==> src/rtl/wb_write_scheduler_if.sv <==
// Write-back stage to register-file scheduler bus: pipeline write-back inputs,
// register-file write port, forwarding lookup and halt status.
interface wb_write_scheduler_if;
    logic        w_valid;
    logic [3:0]  w_stat;
    logic [3:0]  w_dstE;
    logic [3:0]  w_dstM;
    logic [63:0] w_valE;
    logic [63:0] w_valM;
    logic        wb_stall;
    logic        rf_we;
    logic [3:0]  rf_waddr;
    logic [63:0] rf_wdata;
    logic [3:0]  fwd_addr;
    logic        fwd_hit;
    logic [63:0] fwd_data;
    logic        halted;
    logic [3:0]  cpu_stat;

    modport master (
        output w_valid, w_stat, w_dstE, w_dstM, w_valE, w_valM, fwd_addr,
        input  wb_stall, rf_we, rf_waddr, rf_wdata, fwd_hit, fwd_data, halted, cpu_stat
    );

    modport slave (
        input  w_valid, w_stat, w_dstE, w_dstM, w_valE, w_valM, fwd_addr,
        output wb_stall, rf_we, rf_waddr, rf_wdata, fwd_hit, fwd_data, halted, cpu_stat
    );
endinterface

==> src/rtl/wb_write_scheduler.sv <==
// Queues up to two register writes per retiring instruction and drains one per cycle,
// then sequences halt. Define WB_SCHED_FWD_EN to build the forwarding lookup.
module wb_write_scheduler #(
    parameter int unsigned DEPTH = 4,
    parameter logic [3:0]  RNONE = 4'hF,
    parameter logic [3:0]  SAOK  = 4'h1
) (
    input logic                 clk,
    input logic                 rst_n,
    wb_write_scheduler_if.slave bus
);

    localparam int unsigned AW = $clog2(DEPTH);
    localparam int unsigned CW = AW + 1;

    typedef enum logic [1:0] {StRun, StDrain, StHalted} state_e;

    state_e        state_q, state_d;
    logic [CW-1:0] count_q, count_d;
    logic [AW-1:0] wr_ptr_q, wr_ptr_d;
    logic [AW-1:0] rd_ptr_q, rd_ptr_d;
    logic [3:0]    cpu_stat_q, cpu_stat_d;
    logic [3:0]    addr_q [DEPTH];
    logic [3:0]    addr_d [DEPTH];
    logic [63:0]   data_q [DEPTH];
    logic [63:0]   data_d [DEPTH];

    logic pop, stall, take, push_e, push_m;

    always_comb begin
        pop    = (count_q != '0);
        // Stall ignores the same-cycle pop so a dual push can never overflow.
        stall  = (state_q != StRun) || (count_q > CW'(DEPTH - 2));
        take   = (state_q == StRun) && bus.w_valid && !stall;
        push_e = take && (bus.w_stat == SAOK) && (bus.w_dstE != RNONE);
        push_m = take && (bus.w_stat == SAOK) && (bus.w_dstM != RNONE);

        addr_d   = addr_q;
        data_d   = data_q;
        wr_ptr_d = wr_ptr_q;
        if (push_e) begin
            addr_d[wr_ptr_d] = bus.w_dstE;
            data_d[wr_ptr_d] = bus.w_valE;
            wr_ptr_d         = wr_ptr_d + AW'(1);
        end
        if (push_m) begin
            addr_d[wr_ptr_d] = bus.w_dstM;
            data_d[wr_ptr_d] = bus.w_valM;
            wr_ptr_d         = wr_ptr_d + AW'(1);
        end
        rd_ptr_d = pop ? rd_ptr_q + AW'(1) : rd_ptr_q;
        count_d  = count_q + CW'(push_e) + CW'(push_m) - CW'(pop);

        state_d    = state_q;
        cpu_stat_d = cpu_stat_q;
        case (state_q)
            StRun: begin
                if (take && (bus.w_stat != SAOK)) begin
                    state_d    = StDrain;
                    cpu_stat_d = bus.w_stat;
                end
            end
            StDrain: begin
                if (count_q <= CW'(1)) state_d = StHalted;
            end
            default: ;
        endcase
    end

    always_ff @(posedge clk) begin
        if (!rst_n) begin
            state_q    <= StRun;
            count_q    <= '0;
            wr_ptr_q   <= '0;
            rd_ptr_q   <= '0;
            cpu_stat_q <= SAOK;
            addr_q     <= '{default: '0};
            data_q     <= '{default: '0};
        end else begin
            state_q    <= state_d;
            count_q    <= count_d;
            wr_ptr_q   <= wr_ptr_d;
            rd_ptr_q   <= rd_ptr_d;
            cpu_stat_q <= cpu_stat_d;
            addr_q     <= addr_d;
            data_q     <= data_d;
        end
    end

    assign bus.wb_stall = stall;
    assign bus.rf_we    = pop;
    assign bus.rf_waddr = pop ? addr_q[rd_ptr_q] : RNONE;
    assign bus.rf_wdata = pop ? data_q[rd_ptr_q] : 64'h0;
    assign bus.halted   = (state_q == StHalted);
    assign bus.cpu_stat = cpu_stat_q;

`ifdef WB_SCHED_FWD_EN
    logic [AW-1:0] fwd_idx;

    // Scan oldest to youngest so the last match (youngest) wins.
    always_comb begin
        bus.fwd_hit  = 1'b0;
        bus.fwd_data = 64'h0;
        fwd_idx      = '0;
        for (int unsigned i = 0; i < DEPTH; i++) begin
            fwd_idx = rd_ptr_q + AW'(i);
            if ((CW'(i) < count_q) && (bus.fwd_addr != RNONE) &&
                (addr_q[fwd_idx] == bus.fwd_addr)) begin
                bus.fwd_hit  = 1'b1;
                bus.fwd_data = data_q[fwd_idx];
            end
        end
    end
`else
    logic unused_fwd_addr;
    assign unused_fwd_addr = ^bus.fwd_addr;
    assign bus.fwd_hit     = 1'b0;
    assign bus.fwd_data    = 64'h0;
`endif

endmodule

==> src/flat_wrapper.sv <==
// flat-port wrapper written by rule: the top's interface ports become plain ports
module wb_write_scheduler_flat 
#(
    parameter int unsigned DEPTH = 4,
    parameter logic [3:0]  RNONE = 4'hF,
    parameter logic [3:0]  SAOK  = 4'h1
)
  (clk, rst_n, bus_w_valid, bus_w_stat, bus_w_dstE, bus_w_dstM, bus_w_valE, bus_w_valM, bus_fwd_addr, bus_wb_stall, bus_rf_we, bus_rf_waddr, bus_rf_wdata, bus_fwd_hit, bus_fwd_data, bus_halted, bus_cpu_stat);
  wb_write_scheduler_if bus_i ();
  input logic clk;
  input logic rst_n;
  input wire logic [$bits(bus_i.w_valid)-1:0] bus_w_valid;
  input wire logic [$bits(bus_i.w_stat)-1:0] bus_w_stat;
  input wire logic [$bits(bus_i.w_dstE)-1:0] bus_w_dstE;
  input wire logic [$bits(bus_i.w_dstM)-1:0] bus_w_dstM;
  input wire logic [$bits(bus_i.w_valE)-1:0] bus_w_valE;
  input wire logic [$bits(bus_i.w_valM)-1:0] bus_w_valM;
  input wire logic [$bits(bus_i.fwd_addr)-1:0] bus_fwd_addr;
  output wire logic [$bits(bus_i.wb_stall)-1:0] bus_wb_stall;
  output wire logic [$bits(bus_i.rf_we)-1:0] bus_rf_we;
  output wire logic [$bits(bus_i.rf_waddr)-1:0] bus_rf_waddr;
  output wire logic [$bits(bus_i.rf_wdata)-1:0] bus_rf_wdata;
  output wire logic [$bits(bus_i.fwd_hit)-1:0] bus_fwd_hit;
  output wire logic [$bits(bus_i.fwd_data)-1:0] bus_fwd_data;
  output wire logic [$bits(bus_i.halted)-1:0] bus_halted;
  output wire logic [$bits(bus_i.cpu_stat)-1:0] bus_cpu_stat;
  assign bus_i.w_valid = bus_w_valid;
  assign bus_i.w_stat = bus_w_stat;
  assign bus_i.w_dstE = bus_w_dstE;
  assign bus_i.w_dstM = bus_w_dstM;
  assign bus_i.w_valE = bus_w_valE;
  assign bus_i.w_valM = bus_w_valM;
  assign bus_i.fwd_addr = bus_fwd_addr;
  assign bus_wb_stall = bus_i.wb_stall;
  assign bus_rf_we = bus_i.rf_we;
  assign bus_rf_waddr = bus_i.rf_waddr;
  assign bus_rf_wdata = bus_i.rf_wdata;
  assign bus_fwd_hit = bus_i.fwd_hit;
  assign bus_fwd_data = bus_i.fwd_data;
  assign bus_halted = bus_i.halted;
  assign bus_cpu_stat = bus_i.cpu_stat;
  wb_write_scheduler #(.DEPTH(DEPTH), .RNONE(RNONE), .SAOK(SAOK)) u_core (.clk(clk), .rst_n(rst_n), .bus(bus_i));
endmodule
==> config.mk <==
export PLATFORM = asap7
export DESIGN_NAME = wb_write_scheduler_flat
export DESIGN_NICKNAME = d
export VERILOG_FILES = /design/src/rtl/wb_write_scheduler_if.sv /design/src/rtl/wb_write_scheduler.sv /design/src/flat_wrapper.sv
export SDC_FILE = /design/constraint.sdc
export NUM_CORES = 1
export LEC_CHECK = 0
export BUFFER_PORTS_ARGS = -buffer_cell BUFx2_ASAP7_75t_R
export CAP_MARGIN = 20
export CORE_MARGIN = 3
export CORE_UTILIZATION = 36
export CORNER = TC
export CTS_BUF_LIST = BUFx8_ASAP7_75t_R
export DETAILED_ROUTE_END_ITERATION = 10
export GPL_TIMING_DRIVEN = 0
export HOLD_SLACK_MARGIN = 3.0
export PLACE_DENSITY = 0.65
export SETUP_SLACK_MARGIN = 40.0
export SLEW_MARGIN = 20
export SYNTH_ARGS = -nofsm -noshare
export SYNTH_HDL_FRONTEND = slang
export SYNTH_SLANG_ARGS = --single-unit
==> constraint.sdc <==
# times in ps, capacitances in fF
create_clock -name clk -period 465 [get_ports clk]
set_input_delay 93 -clock clk [delete_from_list [all_inputs] [get_ports clk]]
set_output_delay 93 -clock clk [all_outputs]
set_load 5 [all_outputs]
==> results by group, run 1 <==
Drt
  – Post-DRT Antenna Nets: 0
  – Pre-antenna DRT Iters: 4
  – DR WL/cell: 3.53 um
  – DR vias: 22290
  – Drt drc: 0
  – Via density: 8.31
  – Initial DRC Count: 360
  – Drt total wl: 9470 um

Setup path
  – CP arrival: 328 ps
  – Startpoint types: flop
  – Setup crit end kind: output port
  – Critical path's most frequent cell: BUFx2
  – Crit path kind: reg2out
  – Req. time, crit path: 372 ps
  – Critical-path cell with the highest stage delay: DFFHQNx1
  – Critical Path Fanout Max: 10
  – Beginning of the critical path: u_core.rd_ptr_q[0]
  – CP max stage delay: 54 ps
  – Worst R2R Start: u_core.count_q[2]
  – CP cell instances: BUFx6f -> INVx1 -> BUFx2 -> OA211x2 -> OA21x2 -> BUFx2

Synthesis
  – Area leader, netlist: DFFHQNx1
  – Compound-Gate Fraction of Synth Area: 39.7%
  – Ys Warns: 1
  – Post-synthesis sequential area ratio: 32.3%
  – Synth area leaders: DFFHQNx1 (32%), OA21x2 (18%), BUFx2 (6.4%)
  – Synth Area per Inst: 0.123 sq um
  – Post-synth cell types: 35
  – XOR/XNOR Fraction of Synth Area: 0.192%
  – Largest family of logic cells by synthesized area: compound AO/OA/AOI/OAI gates
  – Synth Instances: 2090
  – Simple-Gate Fraction of Synth Area: 16.7%
  – Top cells by count, synth: OA21x2 (444), DFFHQNx1 (285), BUFx2 (226)
  – Mapped Area: 258 sq um
  – Async SR Flop Fraction: 0%
  – Most frequent cell after synthesis: OA21x2
  – Main flop type after synthesis: DFFHQNx1
  – Share of the synthesized area in the top cell type: 32.3%
  – Post-synthesis adder-cell area fraction: 0%
  – #FFs+latches synth: 285

CTS
  – Htree depth: 2
  – CTS Buffer Depth: 3
  – Hold-fix buffers, CTS: 0
  – Worst-Skew Late Latency: 87 ps
  – CTS tree: built
  – Sink Count: 285
  – Worst-path clk slew: 15 ps
  – Total CTS buffers: 37
  – CTS Root Cell: BUFx8

Hold path
  – Min-Delay Path Class: in2reg
  – HP Start: bus_w_dstE[1]

Timing
  – Fmax: 2370 MHz
  – Max-slew violations: 0
  – Sum Neg Setup Slack: 0 ps
  – Final Hold Fails: 0
  – Fin crit share: 90.6%
  – Finish-stage setup viols: 0
  – Max-slew headroom: 61.9%
  – Worst slew pin tran: 122 ps
  – Final worst path period need: 421 ps
  – RSZ-0062 raised after global routing: yes
  – Clk_skew: 4.77 ps

Finish
  – Fillers: 3645
  – Core Util, Final: 41.7%
  – ANT cells: 0
  – Fin nets: 2560
  – Share of cells above drive strength 1: 51.3%
  – Register area: 83.1 sq um
  – Multi-input combinational cell area: 146 sq um
  – Syn-to-layout area delta: 14.3%

Floorplan
  – Placeable Area: 706 sq um
  – FP Rows: 98
  – Die Outline Area: 0.00107 sq mm
  – # IOs: 287
  – Die Height: 32.7 um
  – Chip Width: 32.7 um
  – Initial Util: 36.5%

Global routing
  – Overflow after GRT: 0
  – Vias in the first global route: 19526
  – All-Layer GR Usage: 10.1%
  – First-pass GRT wire length: 13100 um
  – Largest net degree at the start of global routing: 11

Pwr
  – Maximum vdd drop: 4.32 mV
  – Pleak: 333 nW
  – Power Dens Cells: 5280 mW/mm^2

Placed design
  – Post-DP HPWL: 6850 um
  – I/O Buffers: 215
  – Gp weighted congestion: 0.603

Job
  – Number of max-cap violations: 0

Outcome
  – Status: finished clean
worst max-delay path, delay by kind of cell (launching register included):
kind / cells / cell delay, ps
buf+inv: 4 / 110
flops: 1 / 54
compound gates: 2 / 74
logic make-up (layout without fill, tap and decap cells):
kind of cell,after synthesis,in the layout
simple gates,470,470
compound gates,905,905
other cells,1,65
buf+inv,426,709
flops,285,285
xor+xnor,3,3
where the power goes:
part	internal (mW)	total [mW]	switching, mW
combinational	0.0671	0.169	0.102
sequential	0.738	0.743	0.00450
clock	0.361	0.644	0.283
area by class of cell:
cell class,count,area share (%)
clock buffer,49,2.91
sequential,285,28.2
tie,65,0.965
clock inverter,14,0.223
timing repair buffer,220,5.50
tap,246,2.44
inverter,152,2.27
multi-input combinational,1378,49.5
buffer,274,7.98
metrics by stage:
step | hold WS [ps] | instance area, sq um | std cells | setup WS (ps) | total power, mW
2_1_floorplan | 63.8 | 260 | 2154 | 124 | 0.873
3_5_place_dp | 65.2 | 283 | 2615 | 52.3 | 0.932
6_report | 31.3 | 295 | 2683 | 43.6 | 1.56
5_1_grt | 28.8 | 295 | 2683 | 34.3 | 1.59
4_1_cts | 27.9 | 294 | 2683 | 37.8 | 1.55
3_3_place_gp | 65.3 | 283 | 2615 | 55.9 | 0.931
path summary, 6_finish.rpt:
check                  endpoint  slack, ps  cells after the start
max            bus_rf_wdata[21]         44                      6
min            u_core.addr_q[9]         31                      3
max reg2reg  u_core.data_q[181]         94                      9
min reg2reg  u_core.data_q[150]         66                      2
flip-flops by register name (all words and copies together), names as in the netlist:
register and flops:
u_core.addr_q 16, u_core.bus.cpu_stat 4, u_core.count_q 3, u_core.data_q 256, u_core.rd_ptr_q 2, u_core.state_q 2
u_core.wr_ptr_q 2
placed cells by master (no fill, tap or decap), types with 73 or more instances in the layout:
cell type,instances
OA211x2,136
AND3x1,73
OAI21x1,101
BUFx2,393
AOI21x1,73
OR3x1,81
NAND2x1,146
AND2x2,109
INVx1,162
OA21x2,444
DFFHQNx1,284
per-layer routing:
metal | up-vias | wire length, um | GRT usage, %
M5 | 4 | 612 | 4.19
M6 | 2 | 1 | 0
M1 | 7902 | - | -
M3 | 1853 | 4220 | 19.0
M7 | - | 0 | 0
M4 | 319 | 1440 | 5.29
M2 | 12210 | 3200 | 21.0
repair_timing:
item / CTS / global route
resized for setup: 68 / 12
setup endpoints to repair: 69 / 67
setup buffers: 5 / 0
Note: power is estimated with default switching activity, not from simulation.
==> run 2: changes to the inputs <==
CORE_MARGIN = not set   (was 3)
CTS_BUF_LIST = BUFx4_ASAP7_75t_R   (was BUFx8_ASAP7_75t_R)
==> run 2 against run 1 <==
Against the previous run:
- wire length fell by 6.0%
- maximum frequency fell by 2.2%
- clock power fell by 7.6%
- sequential share of layout area fell by 0.83 points
- worst hold slack got worse by 19 ps
- via count rose by 0.82%
- cell area rose by 3.0%
- count of clock-buffer cells in the layout rose by 30
- critical path depth did not move
- critical endpoint is now bus_rf_wdata[23]
==> results by group, run 2 (synthesis results as in run 1) <==
Outcome
  – Status: finished clean (unchanged)

Job
  – Number of max-cap violations: 0 (unchanged)

Pwr
  – Switching power total: 0.397 mW (was 0.389 mW)
  – Sequential power share: 49.1% (was 47.7%)
  – Power Dens Cells: 4960 mW/mm^2 (was 5280 mW/mm^2)
  – P_int: 1.11 mW (was 1.17 mW)
  – Comb pwr share: 11.3% (was 10.9%)
  – Clk pwr share: 39.5% (was 41.4%)
  – Total Power: 1.50 mW (was 1.56 mW)
  – Net switching share of the total power: 26.4% (was 25.0%)
  – Pleak: 364 nW (was 333 nW)
  – Maximum vdd drop: 2.12 mV (was 4.32 mV)

Placed design
  – Post-DP HPWL: 6310 um (was 6850 um)
  – Placed insts: 2615 (unchanged)
  – I/O Buffers: 215 (unchanged)
  – Gp weighted congestion: 0.605 (was 0.603)

Floorplan
  – Die Height: 28.7 um (was 32.7 um)
  – Die Outline Area: 827 sq um (was 0.00107 sq mm)
  – # IOs: 287 (unchanged)
  – Chip Width: 28.7 um (was 32.7 um)
  – Initial Util: 36.5% (unchanged)
  – Placeable Area: 706 sq um (unchanged)
  – FP Rows: 98 (unchanged)

CTS
  – Sink Count: 285 (unchanged)
  – CTS Root Cell: BUFx4 (was BUFx8)
  – Worst-path clk slew: 19 ps (was 15 ps)
  – Hold-fix buffers, CTS: 0 (unchanged)
  – CTS tree: built (unchanged)
  – Total CTS buffers: 52 (was 37)
  – Worst-Skew Late Latency: 105 ps (was 87 ps)
  – Htree depth: 2 (unchanged)
  – CTS Buffer Depth: 3 (unchanged)

Timing
  – Finish-stage setup viols: 0 (unchanged)
  – Fin crit share: 92.7% (was 90.6%)
  – Clk_skew: 8.33 ps (was 4.77 ps)
  – RSZ-0062 raised after global routing: yes (unchanged)
  – Fmax: 2320 MHz (was 2370 MHz)
  – Max-slew violations: 0 (unchanged)
  – Final worst path period need: 431 ps (was 421 ps)
  – Worst slew pin tran: 120 ps (was 122 ps)
  – Sum Neg Setup Slack: 0 ps (unchanged)
  – Max-slew headroom: 62.4% (was 61.9%)
  – Final Hold Fails: 0 (unchanged)

Setup path
  – Critical Path Fanout Max: 10 (unchanged)
  – CP cell instances: BUFx6f -> BUFx12f -> BUFx6f -> OA211x2 -> OA21x2 -> BUFx6f (was BUFx6f -> INVx1 -> BUFx2 -> OA211x2 -> OA21x2 -> BUFx2)
  – Crit path kind: reg2out (unchanged)
  – Setup crit end kind: output port (unchanged)
  – CP arrival: 338 ps (was 328 ps)
  – Critical path's most frequent cell: BUFx6f (was BUFx2)
  – Startpoint types: flop (unchanged)
  – Req. time, crit path: 372 ps (about the same)
  – Crit path max-delay family: buffers and inverters (unchanged)
  – Buf/Inv on CP: 4 (unchanged)
  – Critical-path cell with the highest stage delay: DFFHQNx1 (unchanged)
  – CP max stage delay: 64 ps (was 54 ps)

Finish
  – Most common cell after layout, fill and taps aside: OA21x2 (unchanged)
  – Fin nets: 2585 (was 2560)
  – Final Non-Filler Cells: 2720 (was 2683)
  – Biggest register: u_core.data_q (unchanged)
  – Syn-to-layout area delta: 17.8% (was 14.3%)
  – Max reg flops: 256 (unchanged)
  – ANT cells: 0 (unchanged)
  – Fillers: 3620 (was 3645)
  – Share of cells above drive strength 1: 52.6% (was 51.3%)
  – Most frequent cells in the layout: OA21x2 (444), BUFx2 (324), DFFHQNx1 (284), INVx1 (149), NAND2x1 (146) (was OA21x2 (444), BUFx2 (393), DFFHQNx1 (284), INVx1 (162), NAND2x1 (146))

Global routing
  – Largest net degree at the start of global routing: 14 (was 11)
  – Gr busiest metal: M2 (unchanged)
  – All-Layer GR Usage: 12.4% (was 10.1%)
  – First-pass GRT wire length: 12500 um (was 13100 um)
  – GR M4 Demand/Resource: 3.65% (was 5.29%)
  – Overflow after GRT: 0 (unchanged)
  – Routing usage on M3: 24.6% (was 19.0%)
  – Vias in the first global route: 19744 (was 19526)
  – M2 usage: 28.3% (was 21.0%)

Drt
  – Via density: 8.26 (was 8.31)
  – Drt drc: 0 (unchanged)
  – DR WL/cell: 3.27 um (was 3.53 um)
  – DR vias: 22473 (was 22290)
  – Initial DRC Count: 503 (was 360)
  – Post-DRT Antenna Nets: 0 (unchanged)
  – Pre-antenna DRT Iters: 4 (unchanged)
  – Drt total wl: 8900 um (was 9470 um)

Hold path
  – Min-Delay Path Class: in2reg (unchanged)
run 2: cell types whose count changed in the layout (fill, tap and decap cells not counted), sizes merged:
cell,previous run,this run
INV,166,163
BUF,543,583
run 2: path summary, 6_finish.rpt:
path / from / endpoint / slack [ps] / depth (start not counted)
worst max-delay path: u_core.rd_ptr_q[0] / bus_rf_wdata[23] / 34 / 6
worst min-delay path: bus_w_valM[59] / u_core.data_q[187] / 13 / 3
worst max register to register: u_core.count_q[1] / u_core.data_q[163] / 89 / 9
worst min register to register: u_core.data_q[164] / u_core.data_q[164] / 66 / 2
run 2: metrics by stage:
stage	utilization (%)	area (sq um)	hold WS, ps	setup slack (ps)
after detailed placement	40.1	283	65.5	56.0
after CTS	42.2	298	8.13	29.6
after global routing	43.0	303	5.35	24.5
final	43.0	303	12.7	33.9
after floorplan	-	260	63.8	124
after global placement	40.1	283	65.3	61.4
run 2: layer usage:
layer / vias to the layer above / wire [um]
M7: - / 0
M2: 12267 / 3180
M3: 1902 / 4170
M6: 0 / 3
M5: 14 / 472
M4: 325 / 1090
M1: 7965 / -
run 2: area by class of cell:
class	instances	area, sq um	share of cell area [%]
Multi-Input combinational cell	1378	146	48.0
Tie cell	65	2.84	0.937
Tap cell	246	7.17	2.36
Sequential cell	285	83.1	27.4
Clock buffer	79	8.06	2.66
Timing Repair Buffer	230	22.0	7.24
Clock inverter	11	0.642	0.211
Inverter	152	6.77	2.23
Buffer	274	27.1	8.94
run 2: power by group through the flow:
stage	clock (mW)	combinational, mW	sequential, mW
after floorplan	0	0.108	0.765
final	0.595	0.170	0.739
after global routing	0.621	0.176	0.738
after global placement	0	0.166	0.766
after detailed placement	0	0.167	0.766
after CTS	0.591	0.168	0.739
run 2: worst reg2reg max path, stage delays in order, from the launching register on:
cell      delay [ps]
DFFHQNx2          62
BUFx3             28
OA21x2            29
AND2x2            24
BUFx6f            23
AND5x2            67
BUFx3             47
BUFx3             41
AOI22x1           23
AOI21x1           14
run 2: timing repair:
| action | CTS | global route |
|---|---|---|
| setup buffers | 8 | 0 |
| pin swaps | 8 | 21 |
| endpoints found under the setup margin | 69 | 68 |
| resized for setup | 198 | 159 |
| cloned | 4 | 3 |
==> run 3: changes to the inputs <==
GPL_TIMING_DRIVEN = 1   (was 0)
PLACE_DENSITY = not set   (was 0.65)
==> run 3 against run 2 <==
Against the previous run:
- wire length decreased by 11%
- critical path type unchanged
- count of clock-buffer cells in the layout increased by 7
- first-iteration DRC count decreased by 33%
- die area unchanged
- maximum frequency decreased by 3.8%
- cell count decreased by 6.8%
- register-to-register slack got worse by 69 ps
- critical path depth unchanged
- clock skew decreased by 1.8 ps
==> results by group, run 3 (synthesis results as in run 1) <==
Outcome
  – Status: finished clean (unchanged)

Timing
  – Finish-stage setup viols: 0 (unchanged)
  – Fmax: 2230 MHz (was 2320 MHz)
  – Fin crit share: 96.3% (was 92.7%)
  – Final Hold Fails: 0 (unchanged)
  – Worst slew pin tran: 241 ps (was 120 ps)
  – Sum Neg Setup Slack: 0 ps (unchanged)
  – Max-slew headroom: 24.6% (was 62.4%)
  – Max-slew violations: 0 (unchanged)
  – RSZ-0062 raised after global routing: yes (unchanged)
  – Clk_skew: 6.52 ps (was 8.33 ps)
  – Final worst path period need: 448 ps (was 431 ps)

Drt
  – Pre-antenna DRT Iters: 4 (unchanged)
  – Initial DRC Count: 339 (was 503)
  – Post-DRT Antenna Nets: 0 (unchanged)
  – Via density: 8.39 (was 8.26)
  – Drt drc: 0 (unchanged)
  – DR WL/cell: 3.14 um (was 3.27 um)
  – DR vias: 21248 (was 22473)
  – Drt total wl: 7950 um (was 8900 um)

Setup path
  – Worst R2R Start: u_core.count_q[1] (unchanged)
  – Req. time, crit path: 372 ps (about the same)
  – Crit path kind: reg2out (unchanged)
  – Setup crit end kind: output port (unchanged)
  – Crit path max-delay family: buffers and inverters (unchanged)
  – Buf/Inv on CP: 3 (was 4)
  – Beginning of the critical path: u_core.rd_ptr_q[0] (unchanged)
  – Critical Path Fanout Max: 9 (was 10)
  – CP max stage delay: 74 ps (was 64 ps)
  – CP cell instances: BUFx12f -> BUFx24 -> NAND2x1 -> OA211x2 -> OR3x1 -> BUFx3 (was BUFx6f -> BUFx12f -> BUFx6f -> OA211x2 -> OA21x2 -> BUFx6f)
  – Critical-path cell with the highest stage delay: DFFHQNx3 (was DFFHQNx1)
  – CP arrival: 355 ps (was 338 ps)
  – Startpoint types: flop (unchanged)

Pwr
  – Pleak: 349 nW (was 364 nW)
  – Power Dens Cells: 5170 mW/mm^2 (was 4960 mW/mm^2)
  – Maximum vdd drop: 1.96 mV (was 2.12 mV)

CTS
  – CTS Root Cell: BUFx4 (unchanged)
  – CTS tree: built (unchanged)
  – Htree depth: 2 (unchanged)
  – Worst-path clk slew: 19 ps (about the same)
  – Total CTS buffers: 54 (was 52)
  – Sink Count: 285 (unchanged)
  – CTS Buffer Depth: 3 (unchanged)
  – Worst-Skew Late Latency: 103 ps (was 105 ps)

Finish
  – Fin nets: 2391 (was 2585)
  – Most common cell after layout, fill and taps aside: OA21x2 (unchanged)
  – Most frequent cells in the layout: OA21x2 (444), DFFHQNx1 (282), BUFx2 (164), INVx1 (148), OA211x2 (136) (was OA21x2 (444), BUFx2 (324), DFFHQNx1 (284), INVx1 (149), NAND2x1 (146))
  – Register area: 83.2 sq um (was 83.1 sq um)
  – Biggest register: u_core.data_q (unchanged)
  – Multi-input combinational cell area: 148 sq um (was 146 sq um)
  – Fillers: 3544 (was 3620)
  – Core Util, Final: 41.6% (was 43.0%)
  – Syn-to-layout area delta: 14.0% (was 17.8%)
  – Max reg flops: 256 (unchanged)
  – Share of cells above drive strength 1: 50.3% (was 52.6%)
  – ANT cells: 0 (unchanged)

Floorplan
  – # IOs: 287 (unchanged)
  – Chip Width: 28.7 um (unchanged)
  – Initial Util: 36.5% (unchanged)
  – Die Height: 28.7 um (unchanged)
  – Die Outline Area: 827 sq um (unchanged)
  – FP Rows: 98 (unchanged)
  – Placeable Area: 706 sq um (unchanged)

Placed design
  – Post-DP HPWL: 4270 um (was 6310 um)
  – Gp weighted congestion: 0.532 (was 0.605)
  – I/O Buffers: 217 (was 215)

Job
  – Number of max-cap violations: 0 (unchanged)

Hold path
  – HP Start: bus_w_valM[25] (was bus_w_valM[59])
  – Min-Delay Path Class: in2reg (unchanged)

Global routing
  – First-pass GRT wire length: 11300 um (was 12500 um)
  – Vias in the first global route: 19184 (was 19744)
  – Largest net degree at the start of global routing: 71 (was 14)
  – All-Layer GR Usage: 10.9% (was 12.4%)
  – Overflow after GRT: 0 (unchanged)
[run 3: cell count changes in the layout (fill, tap and decap cells not counted), moves of 9 or more]
cell	before	now
BUFx6f	86	50
NAND2x1	146	112
BUFx2	324	164
BUFx4f	23	11
NAND2x2	0	34
BUFx16f	0	9
[run 3: metrics by stage]
stage | setup WS [ps] | instances | hold WS [ps] | area [sq um] | total power, mW
after floorplan | 124 | 2154 | 63.8 | 260 | 0.873
after global placement | 59.8 | 2392 | 65.3 | 269 | 0.913
after global routing | 2.36 | 2534 | 5.22 | 294 | 1.56
final | 17.0 | 2534 | 13.2 | 294 | 1.52
after detailed placement | 57.3 | 2392 | 65.3 | 269 | 0.915
after CTS | 20.9 | 2512 | 6.10 | 286 | 1.52
[run 3: area by class of cell]
cell class	count	share of cell area (%)
multi-input cells	1378	50.3
flip-flops and latches	285	28.3
repair buffers	308	12.3
clock buffers	86	2.99
well taps	246	2.44
inverters	152	2.39
tie cells	65	0.968
clock inverters	14	0.278
[run 3: per-layer routing]
| metal | up-vias | GRT usage [%] | wire length, um |
|---|---|---|---|
| M1 | 7584 | - | - |
| M2 | 11801 | 24.7 | 2840 |
| M3 | 1586 | 22.6 | 3860 |
| M4 | 277 | 2.96 | 928 |
| M5 | 0 | 3.08 | 323 |
| M6 | 0 | 0 | 0 |
| M7 | - | 0 | 0 |
[run 3: power by group]
| part | internal, mW | leakage [nW] | switching, mW |
|---|---|---|---|
| Sequential | 0.734 | 62.6 | 0.00471 |
| Clock | 0.332 | 11.0 | 0.295 |
| Combinational | 0.0573 | 275 | 0.0946 |
[run 3: worst paths after layout]
kind                        end  slack (ps)  cells past startpoint
max             bus_rf_waddr[0]          17                      6
min reg2reg  u_core.data_q[187]          66                      2
min          u_core.data_q[153]          13                      3
max reg2reg  u_core.data_q[207]          20                      7
[run 3: timing repair]
item	4_1_cts	5_1_grt
setup buffers	9	6
hold buffers	0	2
resized for setup	110	110
endpoints found under the hold margin	0	1
setup endpoints to repair	68	75
pin swaps	21	38
gates cloned	11	14
[run 3: worst min-delay path, stage by stage]
cell,delay (ps)
BUFx2,19
AOI22x1,12
AOI21x1,9
